## src/rtl/spi_target_pkg.sv

```systemverilog
// rtl/spi_target_pkg.sv - shared types and constants for the SPI target
package spi_target_pkg;

    localparam int BYTE_W = 8;
    localparam int CNT_W  = 3;
    localparam logic [BYTE_W-1:0] IDLE_BYTE_DEF = 8'hFF;

    typedef enum logic {
        ST_IDLE   = 1'b0,
        ST_ACTIVE = 1'b1
    } state_t;

    // Byte presented at a boundary: holding register if loaded, else the filler byte.
    function automatic logic [BYTE_W-1:0] pick_source(
        input logic              full,
        input logic [BYTE_W-1:0] hold,
        input logic [BYTE_W-1:0] idle
    );
        return full ? hold : idle;
    endfunction

endpackage

```

## src/rtl/spi_target_sync.sv

```systemverilog
// rtl/spi_target_sync.sv - multi-flop input synchronizer with rise/fall pulses
module spi_target_sync #(
    parameter int   SYNC_STAGES = 2,
    parameter logic RST_VAL     = 1'b0
) (
    input  logic clk_i,
    input  logic resetn_i,
    input  logic d_i,
    output logic level_o,
    output logic rise_o,
    output logic fall_o
);

    logic [SYNC_STAGES-1:0] sync_q;
    logic                   prev_q;

    always_ff @(posedge clk_i) begin
        if (!resetn_i) begin
            sync_q <= {SYNC_STAGES{RST_VAL}};
            prev_q <= RST_VAL;
        end else begin
            sync_q <= {sync_q[SYNC_STAGES-2:0], d_i};
            prev_q <= sync_q[SYNC_STAGES-1];
        end
    end

    assign level_o = sync_q[SYNC_STAGES-1];
    assign rise_o  = level_o & ~prev_q;
    assign fall_o  = ~level_o & prev_q;

endmodule

```

## src/rtl/spi_target.sv

```systemverilog
// rtl/spi_target.sv - oversampled SPI target, 8-bit MSB-first frames, mode 0
// SPI_TARGET_MODE3_EN adds a MODE3 input selecting CPOL=1/CPHA=1.
module spi_target
    import spi_target_pkg::*;
#(
    parameter int                SYNC_STAGES = 2,
    parameter logic [BYTE_W-1:0] IDLE_BYTE   = IDLE_BYTE_DEF
) (
    input  logic              CLK,
    input  logic              nRESET,
    input  logic              SCK,
    input  logic              MOSI,
    input  logic              nSS,
`ifdef SPI_TARGET_MODE3_EN
    input  logic              MODE3,
`endif
    output logic              MISO,
    output logic              MISO_OE,
    input  logic [BYTE_W-1:0] TX_DATA,
    input  logic              TX_VALID,
    output logic              TX_READY,
    output logic [BYTE_W-1:0] RX_DATA,
    output logic              RX_VALID,
    output logic              TX_UNDERRUN,
    output logic              SEL
);

    logic sck_s, sck_rise, sck_fall;
    logic ss_s, ss_rise, ss_fall;
    logic mosi_s, mosi_rise, mosi_fall;
    logic mode3_w;
    logic unused_sync_levels;

    spi_target_sync #(.SYNC_STAGES(SYNC_STAGES), .RST_VAL(1'b0)) u_sync_sck (
        .clk_i   (CLK),
        .resetn_i(nRESET),
        .d_i     (SCK),
        .level_o (sck_s),
        .rise_o  (sck_rise),
        .fall_o  (sck_fall)
    );

    spi_target_sync #(.SYNC_STAGES(SYNC_STAGES), .RST_VAL(1'b1)) u_sync_ss (
        .clk_i   (CLK),
        .resetn_i(nRESET),
        .d_i     (nSS),
        .level_o (ss_s),
        .rise_o  (ss_rise),
        .fall_o  (ss_fall)
    );

    spi_target_sync #(.SYNC_STAGES(SYNC_STAGES), .RST_VAL(1'b0)) u_sync_mosi (
        .clk_i   (CLK),
        .resetn_i(nRESET),
        .d_i     (MOSI),
        .level_o (mosi_s),
        .rise_o  (mosi_rise),
        .fall_o  (mosi_fall)
    );

    assign unused_sync_levels = &{1'b0, sck_s, ss_s, mosi_rise, mosi_fall};

`ifdef SPI_TARGET_MODE3_EN
    assign mode3_w = MODE3;
`else
    assign mode3_w = 1'b0;
`endif

    state_t             state_q, state_d;
    logic [CNT_W-1:0]   bit_cnt_q, bit_cnt_d;
    logic [BYTE_W-2:0]  rx_shift_q, rx_shift_d;
    logic [BYTE_W-1:0]  rx_data_q, rx_data_d;
    logic               rx_valid_q, rx_valid_d;
    logic               tx_underrun_q, tx_underrun_d;
    logic               miso_q, miso_d;
    logic [BYTE_W-1:0]  hold_q, hold_d;
    logic               hold_full_q, hold_full_d;
    logic [BYTE_W-1:0]  peek_q, peek_d;
    logic               peek_hold_q, peek_hold_d;
    logic [BYTE_W-1:0]  tx_shift_q, tx_shift_d;
    logic               skip_fall_q, skip_fall_d;
    logic [BYTE_W-1:0]  src_byte;

    assign src_byte = pick_source(hold_full_q, hold_q, IDLE_BYTE);

    always_comb begin
        state_d       = state_q;
        bit_cnt_d     = bit_cnt_q;
        rx_shift_d    = rx_shift_q;
        rx_data_d     = rx_data_q;
        rx_valid_d    = 1'b0;
        tx_underrun_d = 1'b0;
        miso_d        = miso_q;
        hold_d        = hold_q;
        hold_full_d   = hold_full_q;
        peek_d        = peek_q;
        peek_hold_d   = peek_hold_q;
        tx_shift_d    = tx_shift_q;
        skip_fall_d   = skip_fall_q;

        if (TX_VALID && !hold_full_q) begin
            hold_d      = TX_DATA;
            hold_full_d = 1'b1;
        end

        case (state_q)
            ST_IDLE: begin
                miso_d    = 1'b1;
                bit_cnt_d = '0;
                if (ss_fall) begin
                    state_d     = ST_ACTIVE;
                    peek_d      = src_byte;
                    peek_hold_d = hold_full_q;
                    miso_d      = src_byte[BYTE_W-1];
                    skip_fall_d = mode3_w;
                    rx_shift_d  = '0;
                end
            end
            ST_ACTIVE: begin
                // Deselect wins over any SCK edge seen in the same cycle.
                if (ss_rise) begin
                    state_d     = ST_IDLE;
                    bit_cnt_d   = '0;
                    miso_d      = 1'b1;
                    rx_shift_d  = '0;
                    skip_fall_d = 1'b0;
                end else if (sck_rise) begin
                    rx_shift_d  = {rx_shift_q[BYTE_W-3:0], mosi_s};
                    bit_cnt_d   = bit_cnt_q + CNT_W'(1);
                    skip_fall_d = 1'b0;
                    if (bit_cnt_q == '0) begin
                        tx_shift_d = peek_q;
                        if (peek_hold_q) begin
                            hold_full_d = 1'b0;
                        end else begin
                            tx_underrun_d = 1'b1;
                        end
                    end
                    if (bit_cnt_q == CNT_W'(BYTE_W-1)) begin
                        rx_data_d  = {rx_shift_q, mosi_s};
                        rx_valid_d = 1'b1;
                    end
                end else if (sck_fall) begin
                    if (skip_fall_q) begin
                        skip_fall_d = 1'b0;
                    end else if (bit_cnt_q == '0) begin
                        peek_d      = src_byte;
                        peek_hold_d = hold_full_q;
                        miso_d      = src_byte[BYTE_W-1];
                    end else begin
                        miso_d = tx_shift_q[CNT_W'(BYTE_W-1) - bit_cnt_q];
                    end
                end
            end
            default: state_d = ST_IDLE;
        endcase
    end

    always_ff @(posedge CLK) begin
        if (!nRESET) begin
            state_q       <= ST_IDLE;
            bit_cnt_q     <= '0;
            rx_shift_q    <= '0;
            rx_data_q     <= '0;
            rx_valid_q    <= 1'b0;
            tx_underrun_q <= 1'b0;
            miso_q        <= 1'b1;
            hold_q        <= '0;
            hold_full_q   <= 1'b0;
            peek_q        <= '0;
            peek_hold_q   <= 1'b0;
            tx_shift_q    <= '0;
            skip_fall_q   <= 1'b0;
        end else begin
            state_q       <= state_d;
            bit_cnt_q     <= bit_cnt_d;
            rx_shift_q    <= rx_shift_d;
            rx_data_q     <= rx_data_d;
            rx_valid_q    <= rx_valid_d;
            tx_underrun_q <= tx_underrun_d;
            miso_q        <= miso_d;
            hold_q        <= hold_d;
            hold_full_q   <= hold_full_d;
            peek_q        <= peek_d;
            peek_hold_q   <= peek_hold_d;
            tx_shift_q    <= tx_shift_d;
            skip_fall_q   <= skip_fall_d;
        end
    end

    assign MISO        = miso_q;
    assign MISO_OE     = (state_q == ST_ACTIVE);
    assign SEL         = (state_q == ST_ACTIVE);
    assign TX_READY    = ~hold_full_q;
    assign RX_DATA     = rx_data_q;
    assign RX_VALID    = rx_valid_q;
    assign TX_UNDERRUN = tx_underrun_q;

endmodule

```

## config.mk

```make
export PLATFORM = asap7
export DESIGN_NAME = spi_target
export DESIGN_NICKNAME = d
export VERILOG_FILES = /design/src/rtl/spi_target_pkg.sv /design/src/rtl/spi_target_sync.sv /design/src/rtl/spi_target.sv
export SDC_FILE = /design/constraint.sdc
export NUM_CORES = 1
export LEC_CHECK = 0
export ABC_AREA = 1
export BUFFER_PORTS_ARGS = -buffer_cell BUFx2_ASAP7_75t_R
export CAP_MARGIN = 0
export CORE_UTILIZATION = 58
export CORNER = TC
export DETAILED_ROUTE_END_ITERATION = 8
export PLACE_DENSITY = 0.8
export SYNTH_ARGS = -nofsm -noshare
export SYNTH_HDL_FRONTEND = slang
export SYNTH_SLANG_ARGS = --single-unit
```

## constraint.sdc

```tcl
# times in ps, capacitances in fF
create_clock -name CLK -period 254 [get_ports CLK]
set_clock_uncertainty 5 [all_clocks]
set_input_delay 38.1 -clock CLK [delete_from_list [all_inputs] [get_ports CLK]]
set_output_delay 38.1 -clock CLK [all_outputs]
set_load 5 [all_outputs]
```

======== Word level (Yosys, flattened, before mapping) ========
Index checks and enable logic that the tools add are counted.
word-level totals
  flip-flop bits (word level) ............. 57
  input port bits ......................... 14
  output and inout port bits .............. 14
  logic and storage cells ................. 105
operators by class
  add/sub/neg operators ................... 2
  order comparisons ....................... 1
  eq/ne operators ......................... 12
  mux-type cells .......................... 47
  bitwise gates (word level) .............. 14
  reduce and logical (&&, ||, !) cells .... 11
operators by type and width
  operator               number
  $mux W8                7
  $mux W1                27
  $mux W7                3
  $pmux W8 S2            1
  $pmux W7 S2            1
  $ne A3 B3 Y1 const B   4
  $ne A2 B2 Y1 const B   5
  $not A1 Y1             10
  $pmux W1 S2            4
  $reduce_and A4 Y1      2
  $mux W3                2
  $pmux W3 S2            1
  $reduce_and A6 Y1      1
  $reduce_or A5 Y1       1
  $and A1 B1 Y1          4
  $lt A3 B4 Y1 const B   1
  $ne A4 B4 Y1 const B   1
  $reduce_and A2 Y1      2
  $reduce_or A4 Y1       1
  $add A3 B1 Y3 const B  1
  $bmux W1 S3            1
  $eq A3 B3 Y1 const B   1
  $logic_not A3 Y1       1
  $reduce_and A3 Y1      1
  4 further kinds        4

======== Depth between registers and ports, before layout ========
Gate-level depths: netlist of run 1.
  depth after elaboration ................. 9
  gate-level depth with buffers ........... 8

======== By module ========
A second synthesis of run 1 with hierarchy kept.
unflattened totals
  cells, all modules ...................... 250
  area total of the unflattened synthesis .. 33.680 um2
by module, submodules not included
  module           times used  cells an instance  area an instance (um2)
  spi_target       1           217                29.043
  spi_target_sync  3           11                 1.545

======== Worst setup path after synthesis of run 1 ========
OpenSTA, ideal clock, no wires.
  path type ............................... register to register
  start point ............................. register state_q, in the netlist MISO_OE
  end point ............................... register tx_underrun_q, in the netlist TX_UNDERRUN
  setup time .............................. 19.7 ps
  arrival time ............................ 227.7 ps
  data required time ...................... 229.3 ps
  path slack .............................. 1.6 ps
  stages on the path, launching flop included .. 7
  buffers on the path ..................... 1
  cell sequence ........................... DFFHQNx1 -> INVx5 -> OAI21x1 -> NOR2x2 -> AND2x4 -> BUFx12f -> AND3x4
on the way
  longest elaborated chain between the ends .. 2
RTL lines
  what                               RTL line           source
  from (decl)                        spi_target.sv:69   state_t state_q, state_d;
  from (signal assigned)             spi_target.sv:175  state_q <= state_d;
  $not A1 Y1 (no source line)        -
  $reduce_or A5 Y1 (no source line)  -
  to (signal assigned)               spi_target.sv:180  tx_underrun_q <= tx_underrun_d;
  to (decl)                          spi_target.sv:74   logic tx_underrun_q, tx_underrun_d;
No other way between the ends.
A chain may end at the register's enable or synchronous reset.

======== Final worst setup path of run 1 ========
  start point ............................. register hold_full_q
  end point ............................... output TX_READY
on the way
  longest elaborated chain between the ends .. 1
RTL lines
  what                    RTL line           source
  from (decl)             spi_target.sv:77   logic hold_full_q, hold_full_d;
  from (signal assigned)  spi_target.sv:183  hold_full_q <= hold_full_d;
  $not A1 Y1              spi_target.sv:194  assign TX_READY = ~hold_full_q;
  to (decl)               spi_target.sv:21   output logic TX_READY,
No other way between the ends.

==> results by group, run 1 <==
Worst setup path
  – Endpoint of the worst-slack reg-to-reg timing path: rx_shift_q[4]$_SDFFE_PN0P_
  – Kind of end point of the critical path: output pin
  – Worst setup path category: reg -> out
  – Depth of the worst register-to-register path: 6
  – Highest net fanout along the worst path: 8
  – Data arrival, critical path: 198 ps
  – Critical Path Start Type: flip-flop
  – Worst reg2reg path startpoint: u_sync_sck.sync_q[1]$_SDFF_PN0_
  – Worst setup slack for register-to-register paths: 14 ps
  – Critical path data required time: 211 ps

Floorplan
  – Die Outline Area: 97.3 um^2
  – Initial standard-cell utilization of the core: 60.6%
  – Cell Rows: 28
  – Height of the die: 9.87 um
  – Core box area: 59.2 um^2
  – Number of placed I/O pins: 28
  – Horizontal die dimension: 9.87 um

Global route
  – Via count of the first global-routing pass: 2165
  – Overall overflow remaining after global route: 0
  – Aggregate global-route resource usage: 6.98%
  – Pin count of the biggest net entering global routing: 25
  – Global-route wire length before repair: 906 um

Detailed routing
  – DRC violations left: 0
  – DR iter-0 viols: 27
  – DR WL M3: 239 um
  – Final ANT Viol Nets: 0
  – Length of routed wiring on M2: 226 um
  – Number of iterations in the first detailed-routing pass: 4
  – Average vias per placed instance: 5.77
  – Routed wire per std cell: 1.33 um
  – Top layer used by detailed routing: M5
  – M4 wire len: 29 um
  – Total vias in the final route: 2209
  – Detailed Route WL: 511 um

Pwr
  – Leakage power figure: 38.5 nW
  – Design Power: 0.450 mW
  – Maximum resistive drop on vdd: 0.00279 V
  – PD cells: 10900 nW/um^2

Clock tree
  – Clock transition at the registers of the reported paths: 47 ps
  – Maximum count of clock buffers along a single path: 2
  – Number of instances resized during post-cts repair: 0
  – Setup fix buffers added after clock tree synthesis: 0
  – Number of buffers inserted during clock tree synthesis: 5
  – Count of H-tree levels built during CTS: 2
  – TritonCTS clock tree: built
  – Hold buffers post-CTS: 14
  – CTS root buffer: BUFx2_ASAP7_75t_R
  – Clk Latency, worst-skew pair: 59 ps
  – Num Clock Sinks: 54

Worst hold path
  – Endpoint, Worst Hold: hold_full_q$_SDFF_PN0_
  – Worst hold stages: 3
  – Hold Crit Start: nRESET
  – Hold Crit Class: in -> reg

Yosys
  – Syn_nets: 293
  – Avg Cell Area, Syn: 0.129 um^2
  – Number of instances in the synthesized netlist: 279
  – Number of register bits inferred by synthesis: 54
  – Unique cell type count in the Yosys netlist: 24
  – Synthesis Warnings: 1
  – Summed instance area of the synthesized netlist: 35.9 um^2
  – Proportion of synthesized chip area in sequential cells: 43.9%

Cells and area
  – Share of final-layout standard cells stronger than drive strength 1: 34.3%
  – Non-filler instance count after layout: 383
  – Layout overhead on the synthesized area: 14.8%
  – Total number of nets in the final design: 340
  – Diodes inserted: 0

STA
  – Total negative slack for setup checks: 0 ps
  – Number of hold violations in the final report: 0
  – Slew at the pin closest to its max-slew limit: 76.2 ps
  – RSZ-0062 raised after global routing: false
  – Total count of max-transition violations in the final report: 0
  – Finish-stage setup viols: 0
  – Final worst-path cycle share: 94.9%
  – Rel. slew slack: 76.2%
  – Worst Slack Setup Final: 13.0 ps
  – Final hold slack: 3.03 ps
  – Post-layout min period: 241 ps
  – Peak clock frequency supported by timing: 4.15 GHz

Placed design
  – Port buffer count: 27
  – GPL Wtd Cong: 0.507
  – # placed instances: 361
  – HPWL Detailed: 368 um
  – Pre-CTS WS: 19.9 ps

Job
  – Max-cap violations: 0

Status
  – Outcome: complete, no violations
==> metrics by stage <==
stage | area, um^2 | util, %
floorplan | 35.9 | -
global placement | 39.3 | 66.5
detailed placement | 39.3 | 66.5
CTS | 41.2 | 69.6
global route | 41.2 | 69.6
finish | 41.2 | 69.6
==> sequential cells by signal (all words and copies together) (netlist names) <==
| signal | flops |
|---|---|
| u_sync_sck.prev_q | 1 |
| RX_DATA | 8 |
| hold_q | 8 |
| peek_q | 7 |
| u_sync_sck.sync_q | 2 |
| tx_shift_q | 7 |
| rx_shift_q | 7 |
| RX_VALID | 1 |
| u_sync_mosi.sync_q | 2 |
| u_sync_ss.prev_q | 1 |
| u_sync_ss.sync_q | 2 |
| peek_hold_q | 1 |
| hold_full_q | 1 |
| MISO_OE | 1 |
| MISO | 1 |
| TX_UNDERRUN | 1 |
| bit_cnt_q | 3 |
==> worst max-delay path, stage by stage (launching register included) <==
cell and delay, ps:
DFFHQNx1_ASAP7_75t_R 69, BUFx3_ASAP7_75t_R 35, BUFx2_ASAP7_75t_R 34
==> final cells by class <==
cell class | count | area [um^2]
sequential | 54 | 15.7
multi-input combinational | 159 | 16.2
tap | 56 | 1.63
fill | 320 | 18.0
inverter | 53 | 2.46
timing repair buffer | 53 | 4.27
clock inverter | 1 | 0.0729
clock buffer | 7 | 0.773
==> power breakdown <==
| group | leakage [nW] | switching [mW] | internal [mW] |
|---|---|---|---|
| Clock | 1.03 | 0.0797 | 0.0549 |
| Combinational | 25.6 | 0.0299 | 0.0218 |
| Sequential | 11.9 | 0.00547 | 0.258 |
| Total | 38.5 | 0.115 | 0.335 |
==> worst max path at each step <==
stage | from | end
2_1_floorplan | MISO_OE$_SDFF_PN0_ | TX_UNDERRUN$_SDFF_PP0_
3_3_place_gp | u_sync_sck.sync_q[1]$_SDFF_PN0_ | rx_shift_q[3]$_SDFFE_PN0P_
3_5_place_dp | u_sync_sck.sync_q[1]$_SDFF_PN0_ | rx_shift_q[1]$_SDFFE_PN0P_
4_1_cts | hold_full_q$_SDFF_PN0_ | TX_READY
5_1_grt | hold_full_q$_SDFF_PN0_ | TX_READY
6_report | hold_full_q$_SDFF_PN0_ | TX_READY
==> cells in the final DEF (no fill, tap or decap) <==
master / n
AND3x4_ASAP7_75t_R: 1
BUFx2_ASAP7_75t_R: 46
OA211x2_ASAP7_75t_R: 8
INVx5_ASAP7_75t_R: 2
OAI21x1_ASAP7_75t_R: 27
INVx1_ASAP7_75t_R: 49
AND2x2_ASAP7_75t_R: 22
NOR2x1_ASAP7_75t_R: 13
OR4x1_ASAP7_75t_R: 3
BUFx3_ASAP7_75t_R: 9
BUFx6f_ASAP7_75t_R: 2
NAND2x1_ASAP7_75t_R: 36
BUFx10_ASAP7_75t_R: 3
AND2x4_ASAP7_75t_R: 2
INVx2_ASAP7_75t_R: 2
OA21x2_ASAP7_75t_R: 11
AOI21x1_ASAP7_75t_R: 26
AO21x1_ASAP7_75t_R: 3
OR2x2_ASAP7_75t_R: 1
INVx3_ASAP7_75t_R: 1
OR3x1_ASAP7_75t_R: 2
DFFHQNx1_ASAP7_75t_R: 54
AND3x1_ASAP7_75t_R: 2
NOR2x2_ASAP7_75t_R: 2
==> cells in the mapped netlist <==
| master | number | area [um^2] |
|---|---|---|
| AND2x2_ASAP7_75t_R | 22 | 1.92 |
| AND2x4_ASAP7_75t_R | 2 | 0.292 |
| AND3x1_ASAP7_75t_R | 2 | 0.175 |
| AND3x4_ASAP7_75t_R | 1 | 0.204 |
| AO21x1_ASAP7_75t_R | 3 | 0.262 |
| AOI21x1_ASAP7_75t_R | 26 | 3.03 |
| BUFx12f_ASAP7_75t_R | 1 | 0.262 |
| BUFx2_ASAP7_75t_R | 6 | 0.437 |
| BUFx3_ASAP7_75t_R | 2 | 0.175 |
| BUFx4f_ASAP7_75t_R | 1 | 0.117 |
| BUFx6f_ASAP7_75t_R | 3 | 0.437 |
| DFFHQNx1_ASAP7_75t_R | 54 | 15.7 |
| INVx1_ASAP7_75t_R | 49 | 2.14 |
| INVx2_ASAP7_75t_R | 2 | 0.117 |
| INVx5_ASAP7_75t_R | 2 | 0.204 |
| NAND2x1_ASAP7_75t_R | 36 | 3.15 |
| NOR2x1_ASAP7_75t_R | 13 | 1.14 |
| NOR2x2_ASAP7_75t_R | 2 | 0.292 |
| OA211x2_ASAP7_75t_R | 8 | 0.933 |
| OA21x2_ASAP7_75t_R | 11 | 1.12 |
| OAI21x1_ASAP7_75t_R | 27 | 3.15 |
| OR2x2_ASAP7_75t_R | 1 | 0.0875 |
| OR3x1_ASAP7_75t_R | 2 | 0.175 |
| OR4x1_ASAP7_75t_R | 3 | 0.306 |
==> kinds of logic after synthesis <==
family,count (synthesis),share of synthesized area [%]
AOI/OAI and AO/OA,75,23.7
buffers and inverters,66,10.8
DFF,54,43.9
and+or+nand+nor,84,21.6
==> routing by layer <==
metal  up-vias  track usage, %
M7           -               0
M2        1162            16.0
M1         958               -
M4          23            2.56
M5           0            2.37
M6           0               0
M3          66            13.3
Note: power is estimated with default switching activity, not from simulation.
==> run 2, diff against run 1 <==
--- a/config.mk
+++ b/config.mk
@@ -14,4 +14,6 @@
 export PLACE_DENSITY = 0.8
 export SYNTH_ARGS = -nofsm -noshare
 export SYNTH_HDL_FRONTEND = slang
+export SYNTH_HIERARCHICAL = 1
+export SYNTH_MINIMUM_KEEP_SIZE = 0
 export SYNTH_SLANG_ARGS = --single-unit
==> run 2 against run 1 <==
  * Non-clock buffer count grew 11
  * Utilization grew 3.5 points
  * Global-route usage grew 0.063 points
  * Critical path depth grew 7
  * Critical path type is now reg -> reg
  * Largest power group unchanged
==> results by group, run 2 <==
Job
  – Max-cap violations: 0 (unchanged)

Global route
  – Via count of the first global-routing pass: 2017 (was 2165)
  – Aggregate global-route resource usage: 7.04% (was 6.98%)
  – Overall overflow remaining after global route: 0 (unchanged)
  – Global-route wire length before repair: 823 um (was 906 um)
  – Pin count of the biggest net entering global routing: 31 (was 25)

Clock tree
  – CTS root buffer: BUFx2_ASAP7_75t_R (unchanged)
  – Number of buffers inserted during clock tree synthesis: 5 (unchanged)
  – Clock transition at the registers of the reported paths: 47 ps (about the same)
  – Maximum count of clock buffers along a single path: 2 (unchanged)
  – TritonCTS clock tree: built (unchanged)
  – Clk Latency, worst-skew pair: 58 ps (was 59 ps)
  – Count of H-tree levels built during CTS: 2 (unchanged)
  – Num Clock Sinks: 54 (unchanged)

STA
  – Finish-stage setup viols: 0 (unchanged)
  – Peak clock frequency supported by timing: 3.99 GHz (was 4.15 GHz)
  – Number of hold violations in the final report: 0 (unchanged)
  – RSZ-0062 raised after global routing: true (was false)
  – Total count of max-transition violations in the final report: 0 (unchanged)
  – Slew at the pin closest to its max-slew limit: 155 ps (was 76.2 ps)
  – Rel. slew slack: 51.4% (was 76.2%)
  – Final worst-path cycle share: 98.6% (was 94.9%)
  – Post-layout min period: 250 ps (was 241 ps)

Detailed routing
  – Average vias per placed instance: 5.91 (was 5.77)
  – Routed wire per std cell: 1.35 um (was 1.33 um)
  – Total vias in the final route: 2134 (was 2209)
  – Number of iterations in the first detailed-routing pass: 3 (was 4)
  – Final ANT Viol Nets: 0 (unchanged)
  – DRC violations left: 0 (unchanged)
  – Detailed Route WL: 489 um (was 511 um)
  – DR iter-0 viols: 22 (was 27)

Worst setup path
  – Most used cell, CP: BUFx3_ASAP7_75t_R
  – Kind of end point of the critical path: flip-flop (was output pin)
  – Data arrival, critical path: 288 ps (was 198 ps)
  – Critical Path Start Type: flip-flop (unchanged)
  – Highest net fanout along the worst path: 5 (was 8)
  – Worst setup path category: reg -> reg (was reg -> out)
  – Largest stage delay on the critical path: 63 ps (was 69 ps)
  – Crit-path leading delay family: buffers and inverters (was flip-flops)
  – Critical path data required time: 291 ps (was 211 ps)
  – Buffering stage count on the worst path with inverters included: 3 (was 2)
  – Cell with the largest stage delay on the worst path: DFFHQNx1_ASAP7_75t_R (unchanged)
  – Critical Path, Cell by Cell: BUFx3 -> BUFx3 -> NOR2x2 -> NAND2x2 -> NOR2x1 -> AOI21x1 -> BUFx3 -> AO21x1 -> AOI21x1 (was BUFx3 -> BUFx2)

Cells and area
  – Diodes inserted: 0 (unchanged)
  – Post-route standard cell area excluding fillers: 40.0 um^2 (was 41.2 um^2)
  – Non-filler instance count after layout: 361 (was 383)
  – Most common library cell in the layout ignoring fill and taps: DFFHQNx1_ASAP7_75t_R (unchanged)
  – Highest-count cells in the layout ignoring fill and taps: DFFHQNx1_ASAP7_75t_R, BUFx2_ASAP7_75t_R, INVx1_ASAP7_75t_R (was DFFHQNx1_ASAP7_75t_R, INVx1_ASAP7_75t_R, BUFx2_ASAP7_75t_R)
  – FF/Latch Area: 15.7 um^2 (unchanged)
  – Total number of nets in the final design: 320 (was 340)
  – Layout filler cell count: 274 (was 320)
  – Multi-input gate area: 14.4 um^2 (was 16.2 um^2)
  – Share of final-layout standard cells stronger than drive strength 1: 43.0% (was 34.3%)
  – Layout overhead on the synthesized area: 21.1% (was 14.8%)

Floorplan
  – Core box area: 54.7 um^2 (was 59.2 um^2)
  – Height of the die: 9.55 um (was 9.87 um)
  – Initial standard-cell utilization of the core: 60.4% (was 60.6%)
  – Number of placed I/O pins: 28 (unchanged)
  – Cell Rows: 27 (was 28)
  – Horizontal die dimension: 9.55 um (was 9.87 um)
  – Die Outline Area: 91.1 um^2 (was 97.3 um^2)

Yosys
  – Avg Cell Area, Syn: 0.135 um^2 (was 0.129 um^2)
  – Syn_nets: 259 (was 293)
  – Summed instance area of the synthesized netlist: 33.0 um^2 (was 35.9 um^2)
  – Synthesis Warnings: 35 (was 1)
  – Number of instances in the synthesized netlist: 245 (was 279)

Placed design
  – # placed instances: 332 (was 361)
  – HPWL Detailed: 347 um (was 368 um)
  – Cell Area, Placed: 37.2 um^2 (was 39.3 um^2)
  – GPL Wtd Cong: 0.511 (was 0.507)
  – Port buffer count: 27 (unchanged)

Status
  – Outcome: complete, no violations (unchanged)

Pwr
  – PD cells: 11100 nW/um^2 (was 10900 nW/um^2)
  – Maximum resistive drop on vdd: 0.00327 V (was 0.00279 V)
  – Leakage power figure: 38.8 nW (was 38.5 nW)

Worst hold path
  – Hold Crit Class: in -> reg (unchanged)
run 2: cell types whose count changed in the layout (fill, tap and decap cells not counted), moves of 4 or more:
cell,delta
OAI21x1_ASAP7_75t_R,-24
BUFx3_ASAP7_75t_R,+10
AOI21x1_ASAP7_75t_R,-4
OA21x2_ASAP7_75t_R,+18
AO21x1_ASAP7_75t_R,+6
AOI22x1_ASAP7_75t_R,+7
AND2x2_ASAP7_75t_R,-15
INVx1_ASAP7_75t_R,-11
NAND2x1_ASAP7_75t_R,-18
run 2: area by class of cell:
cell class                 count  area share (%)
clock buffer                   7            1.93
clock inverter                 1           0.182
inverter                      45            5.51
multi-input combinational    136            36.1
sequential                    54            39.4
tap                           54            3.94
timing repair buffer          64            12.9
run 2: worst paths after layout:
kind	from	end	slack [ps]	depth (start not counted)
setup / recovery	u_sync_sck/prev_q$_SDFF_PN0_	peek_q[2]$_SDFFE_PN0P_	4	9
hold / removal	TX_VALID	hold_full_q$_SDFF_PN0_	8	3
setup reg to reg	u_sync_sck/prev_q$_SDFF_PN0_	peek_q[2]$_SDFFE_PN0P_	4	9
hold reg to reg	u_sync_ss/sync_q[0]$_SDFF_PN1_	u_sync_ss/sync_q[1]$_SDFF_PN1_	40	1
run 2: per-layer routing:
metal | global-route usage, % | routed length (um) | vias to the layer above
M1 | - | - | 906
M2 | 15.5 | 211 | 1128
M3 | 13.6 | 230 | 82
M4 | 2.89 | 32 | 18
M5 | 2.45 | 14 | 0
M6 | 0 | 0 | 0
M7 | 0 | 0 | -
run 2: tightest hold or removal path: cells and delay by family:
family | cells | cell delay, ps
buffers and inverters | 2 | 33
AOI/OAI and AO/OA | 1 | 22
run 2: stage by stage:
| step | TNS (ps) | total power, mW | utilization, % | hold slack, ps | setup slack [ps] |
|---|---|---|---|---|---|
| 2_1_floorplan | -20.7 | 0.308 | - | 27.8 | -4.76 |
| 3_3_place_gp | 0 | 0.318 | 68.0 | 40.9 | 4.61 |
| 3_5_place_dp | -11.4 | 0.318 | 68.0 | 41.9 | -2.05 |
| 4_1_cts | 0 | 0.446 | 71.9 | 1.39 | 3.63 |
| 5_1_grt | -61.7 | 0.455 | 73.1 | 5.20 | -5.54 |
| 6_report | 0 | 0.445 | 73.1 | 7.97 | 3.58 |
run 2: what timing repair did:
action | CTS | global route
endpoints found under the setup margin | 8 | 21
setup buffers | 3 | 2
gates resized for setup | 1 | 4
hold buffers | 13 | 2
gates cloned | 0 | 1
pin swaps | 2 | 3
hold endpoints to repair | 12 | 2
run 2: power breakdown:
part,internal [mW],switching (mW),leakage (nW)
combinational,0.0229,0.0244,25.8
clock,0.0549,0.0778,1.03
sequential,0.258,0.00680,12.0
==> run 3, diff against run 2 <==
--- a/config.mk
+++ b/config.mk
@@ -7,11 +7,12 @@
 export LEC_CHECK = 0
 export ABC_AREA = 1
 export BUFFER_PORTS_ARGS = -buffer_cell BUFx2_ASAP7_75t_R
-export CAP_MARGIN = 0
+export CAP_MARGIN = 20
 export CORE_UTILIZATION = 58
 export CORNER = TC
 export DETAILED_ROUTE_END_ITERATION = 8
 export PLACE_DENSITY = 0.8
+export SETUP_SLACK_MARGIN = 20.0
 export SYNTH_ARGS = -nofsm -noshare
 export SYNTH_HDL_FRONTEND = slang
 export SYNTH_HIERARCHICAL = 1
==> run 3 against run 2 <==
  * Fmax down 1.2%
  * Critical path depth unchanged
  * Sequential power hardly changed
  * Sequential share of layout area fell by 0.16 points
  * Die area stayed put
  * Non-clock buffer count grew 1
  * Count of clock-buffer cells in the layout unchanged
  * Design area increased by 0.40%
  * Highest routed layer unchanged
==> results by group, run 3 (synthesized netlist as in run 2, its figures left out) <==
Worst setup path
  – Critical Path Start Type: flip-flop (unchanged)
  – Critical path data required time: 291 ps (about the same)
  – Data arrival, critical path: 290 ps (was 288 ps)
  – Crit-path leading delay family: compound AO/OA/AOI/OAI gates (was buffers and inverters)
  – Critical Path, Cell by Cell: INVx1 -> NOR2x1 -> NOR2x2 -> INVx2 -> NOR2x1 -> AOI21x1 -> BUFx3 -> AO21x1 -> AOI21x1 (was BUFx3 -> BUFx3 -> NOR2x2 -> NAND2x2 -> NOR2x1 -> AOI21x1 -> BUFx3 -> AO21x1 -> AOI21x1)
  – Number of gates on the worst path with buffers counted: 9 (unchanged)
  – Cell with the largest stage delay on the worst path: DFFHQNx1_ASAP7_75t_R (unchanged)
  – Buffering stage count on the worst path with inverters included: 3 (unchanged)
  – Largest stage delay on the critical path: 61 ps (was 63 ps)
  – Highest net fanout along the worst path: 7 (was 5)
  – Depth of the worst register-to-register path: 9 (unchanged)
  – Worst setup path category: reg -> reg (unchanged)
  – Kind of end point of the critical path: flip-flop (unchanged)

Detailed routing
  – Detailed Route WL: 501 um (was 489 um)
  – Total vias in the final route: 2138 (was 2134)
  – DRC violations left: 0 (unchanged)
  – DR iter-0 viols: 12 (was 22)
  – Routed wire per std cell: 1.39 um (was 1.35 um)
  – Average vias per placed instance: 5.92 (was 5.91)
  – Final ANT Viol Nets: 0 (unchanged)
  – Number of iterations in the first detailed-routing pass: 2 (was 3)

Cells and area
  – Total number of nets in the final design: 321 (was 320)
  – Share of final-layout standard cells stronger than drive strength 1: 44.0% (was 43.0%)
  – Most common library cell in the layout ignoring fill and taps: DFFHQNx1_ASAP7_75t_R (unchanged)
  – Non-filler instance count after layout: 361 (unchanged)
  – Post-route standard cell area excluding fillers: 40.1 um^2 (was 40.0 um^2)
  – Highest-count cells in the layout ignoring fill and taps: DFFHQNx1_ASAP7_75t_R, BUFx2_ASAP7_75t_R, INVx1_ASAP7_75t_R (unchanged)
  – Layout overhead on the synthesized area: 21.5% (was 21.1%)
  – Util after Layout: 73.4% (was 73.1%)
  – Diodes inserted: 0 (unchanged)

Clock tree
  – TritonCTS clock tree: built (unchanged)
  – Number of buffers inserted during clock tree synthesis: 5 (unchanged)
  – Count of H-tree levels built during CTS: 2 (unchanged)
  – Num Clock Sinks: 54 (unchanged)
  – Clock transition at the registers of the reported paths: 45 ps (was 47 ps)
  – Clk Latency, worst-skew pair: 57 ps (was 58 ps)
  – CTS root buffer: BUFx2_ASAP7_75t_R (unchanged)
  – Maximum count of clock buffers along a single path: 2 (unchanged)

Global route
  – Overall overflow remaining after global route: 0 (unchanged)
  – Pin count of the biggest net entering global routing: 31 (unchanged)
  – Aggregate global-route resource usage: 7.17% (was 7.04%)
  – Via count of the first global-routing pass: 1984 (was 2017)
  – Global-route wire length before repair: 823 um (unchanged)

Status
  – Outcome: complete, no violations (unchanged)

Placed design
  – GPL Wtd Cong: 0.504 (was 0.511)
  – Cell Area, Placed: 37.0 um^2 (was 37.2 um^2)
  – HPWL Detailed: 345 um (was 347 um)
  – # placed instances: 329 (was 332)
  – Port buffer count: 27 (unchanged)

Worst hold path
  – Hold Crit Class: in -> reg (unchanged)
  – Worst hold stages: 3 (unchanged)

Floorplan
  – Horizontal die dimension: 9.55 um (unchanged)
  – Height of the die: 9.55 um (unchanged)
  – Number of placed I/O pins: 28 (unchanged)
  – Die Outline Area: 91.1 um^2 (unchanged)
  – Cell Rows: 27 (unchanged)
  – Initial standard-cell utilization of the core: 60.4% (unchanged)
  – Core box area: 54.7 um^2 (unchanged)

Pwr
  – Design Power: 0.450 mW (was 0.445 mW)
  – Leakage power figure: 38.9 nW (was 38.8 nW)
  – Maximum resistive drop on vdd: 0.00351 V (was 0.00327 V)
  – PD cells: 11200 nW/um^2 (was 11100 nW/um^2)

STA
  – Peak clock frequency supported by timing: 3.95 GHz (was 3.99 GHz)
  – Post-layout min period: 253 ps (was 250 ps)
  – Slew at the pin closest to its max-slew limit: 163 ps (was 155 ps)
  – RSZ-0062 raised after global routing: true (unchanged)
  – Finish-stage setup viols: 0 (unchanged)
  – Number of hold violations in the final report: 0 (unchanged)
  – Final worst-path cycle share: 99.7% (was 98.6%)
  – Rel. slew slack: 49.0% (was 51.4%)
  – Total count of max-transition violations in the final report: 0 (unchanged)

Job
  – Max-cap violations: 0 (unchanged)
run 3: stage by stage:
stage	hold slack, ps	TNS (ps)	setup slack, ps
2_1_floorplan	27.8	-20.9	-4.76
3_3_place_gp	41.0	0	4.71
3_5_place_dp	42.7	-1.06	-0.513
4_1_cts	2.12	-0.507	-0.507
5_1_grt	0.516	-43.5	-9.47
6_report	4.53	0	0.659
run 3: worst register-to-register path: stages (launching register included):
cell and delay, ps:
DFFHQNx1_ASAP7_75t_R 61, INVx1_ASAP7_75t_R 14, NOR2x1_ASAP7_75t_R 16, NOR2x2_ASAP7_75t_R 22, INVx2_ASAP7_75t_R 13, NOR2x1_ASAP7_75t_R 12, AOI21x1_ASAP7_75t_R 26, BUFx3_ASAP7_75t_R 30
AO21x1_ASAP7_75t_R 24, AOI21x1_ASAP7_75t_R 14
run 3: worst paths after layout:
check	start	end	slack, ps
max	u_sync_ss/prev_q$_SDFF_PN1_	peek_q[1]$_SDFFE_PN0P_	0.7
max reg2reg	u_sync_ss/prev_q$_SDFF_PN1_	peek_q[1]$_SDFFE_PN0P_	0.7
min reg2reg	u_sync_ss/sync_q[0]$_SDFF_PN1_	u_sync_ss/sync_q[1]$_SDFF_PN1_	41
min	SCK	u_sync_sck/sync_q[0]$_SDFF_PN0_	5
run 3: metal layers:
| layer | global-route usage (%) | vias to the layer above | routed length (um) |
|---|---|---|---|
| M5 | 2.30 | 0 | 14 |
| M2 | 15.5 | 1118 | 204 |
| M6 | 0 | 0 | 0 |
| M7 | 0 | - | 0 |
| M3 | 14.1 | 97 | 235 |
| M1 | - | 907 | - |
| M4 | 3.12 | 16 | 46 |
run 3: where the power goes:
part	internal (mW)	total, mW	switching (mW)
Clock	0.0630	0.137	0.0739
Combinational	0.0232	0.0481	0.0249
Sequential	0.258	0.265	0.00663
Total	0.344	0.450	0.105
run 3: final cells by class:
class                           count  area (um^2)
Clock buffer                        7        0.875
Tap cell                           54         1.57
Multi-Input combinational cell    136         14.5
Sequential cell                    54         15.7
Timing Repair Buffer               65         5.21
Inverter                           45         2.22
Fill cell                         274         14.6
run 3: timing repair:
action                                 CTS  global route
pin swaps                               12             4
gates cloned                             0             1
setup endpoints to repair               31            35
hold buffers                            13             1
gates resized for setup                  4             4
setup buffers                            2             8
endpoints found under the hold margin   12             1
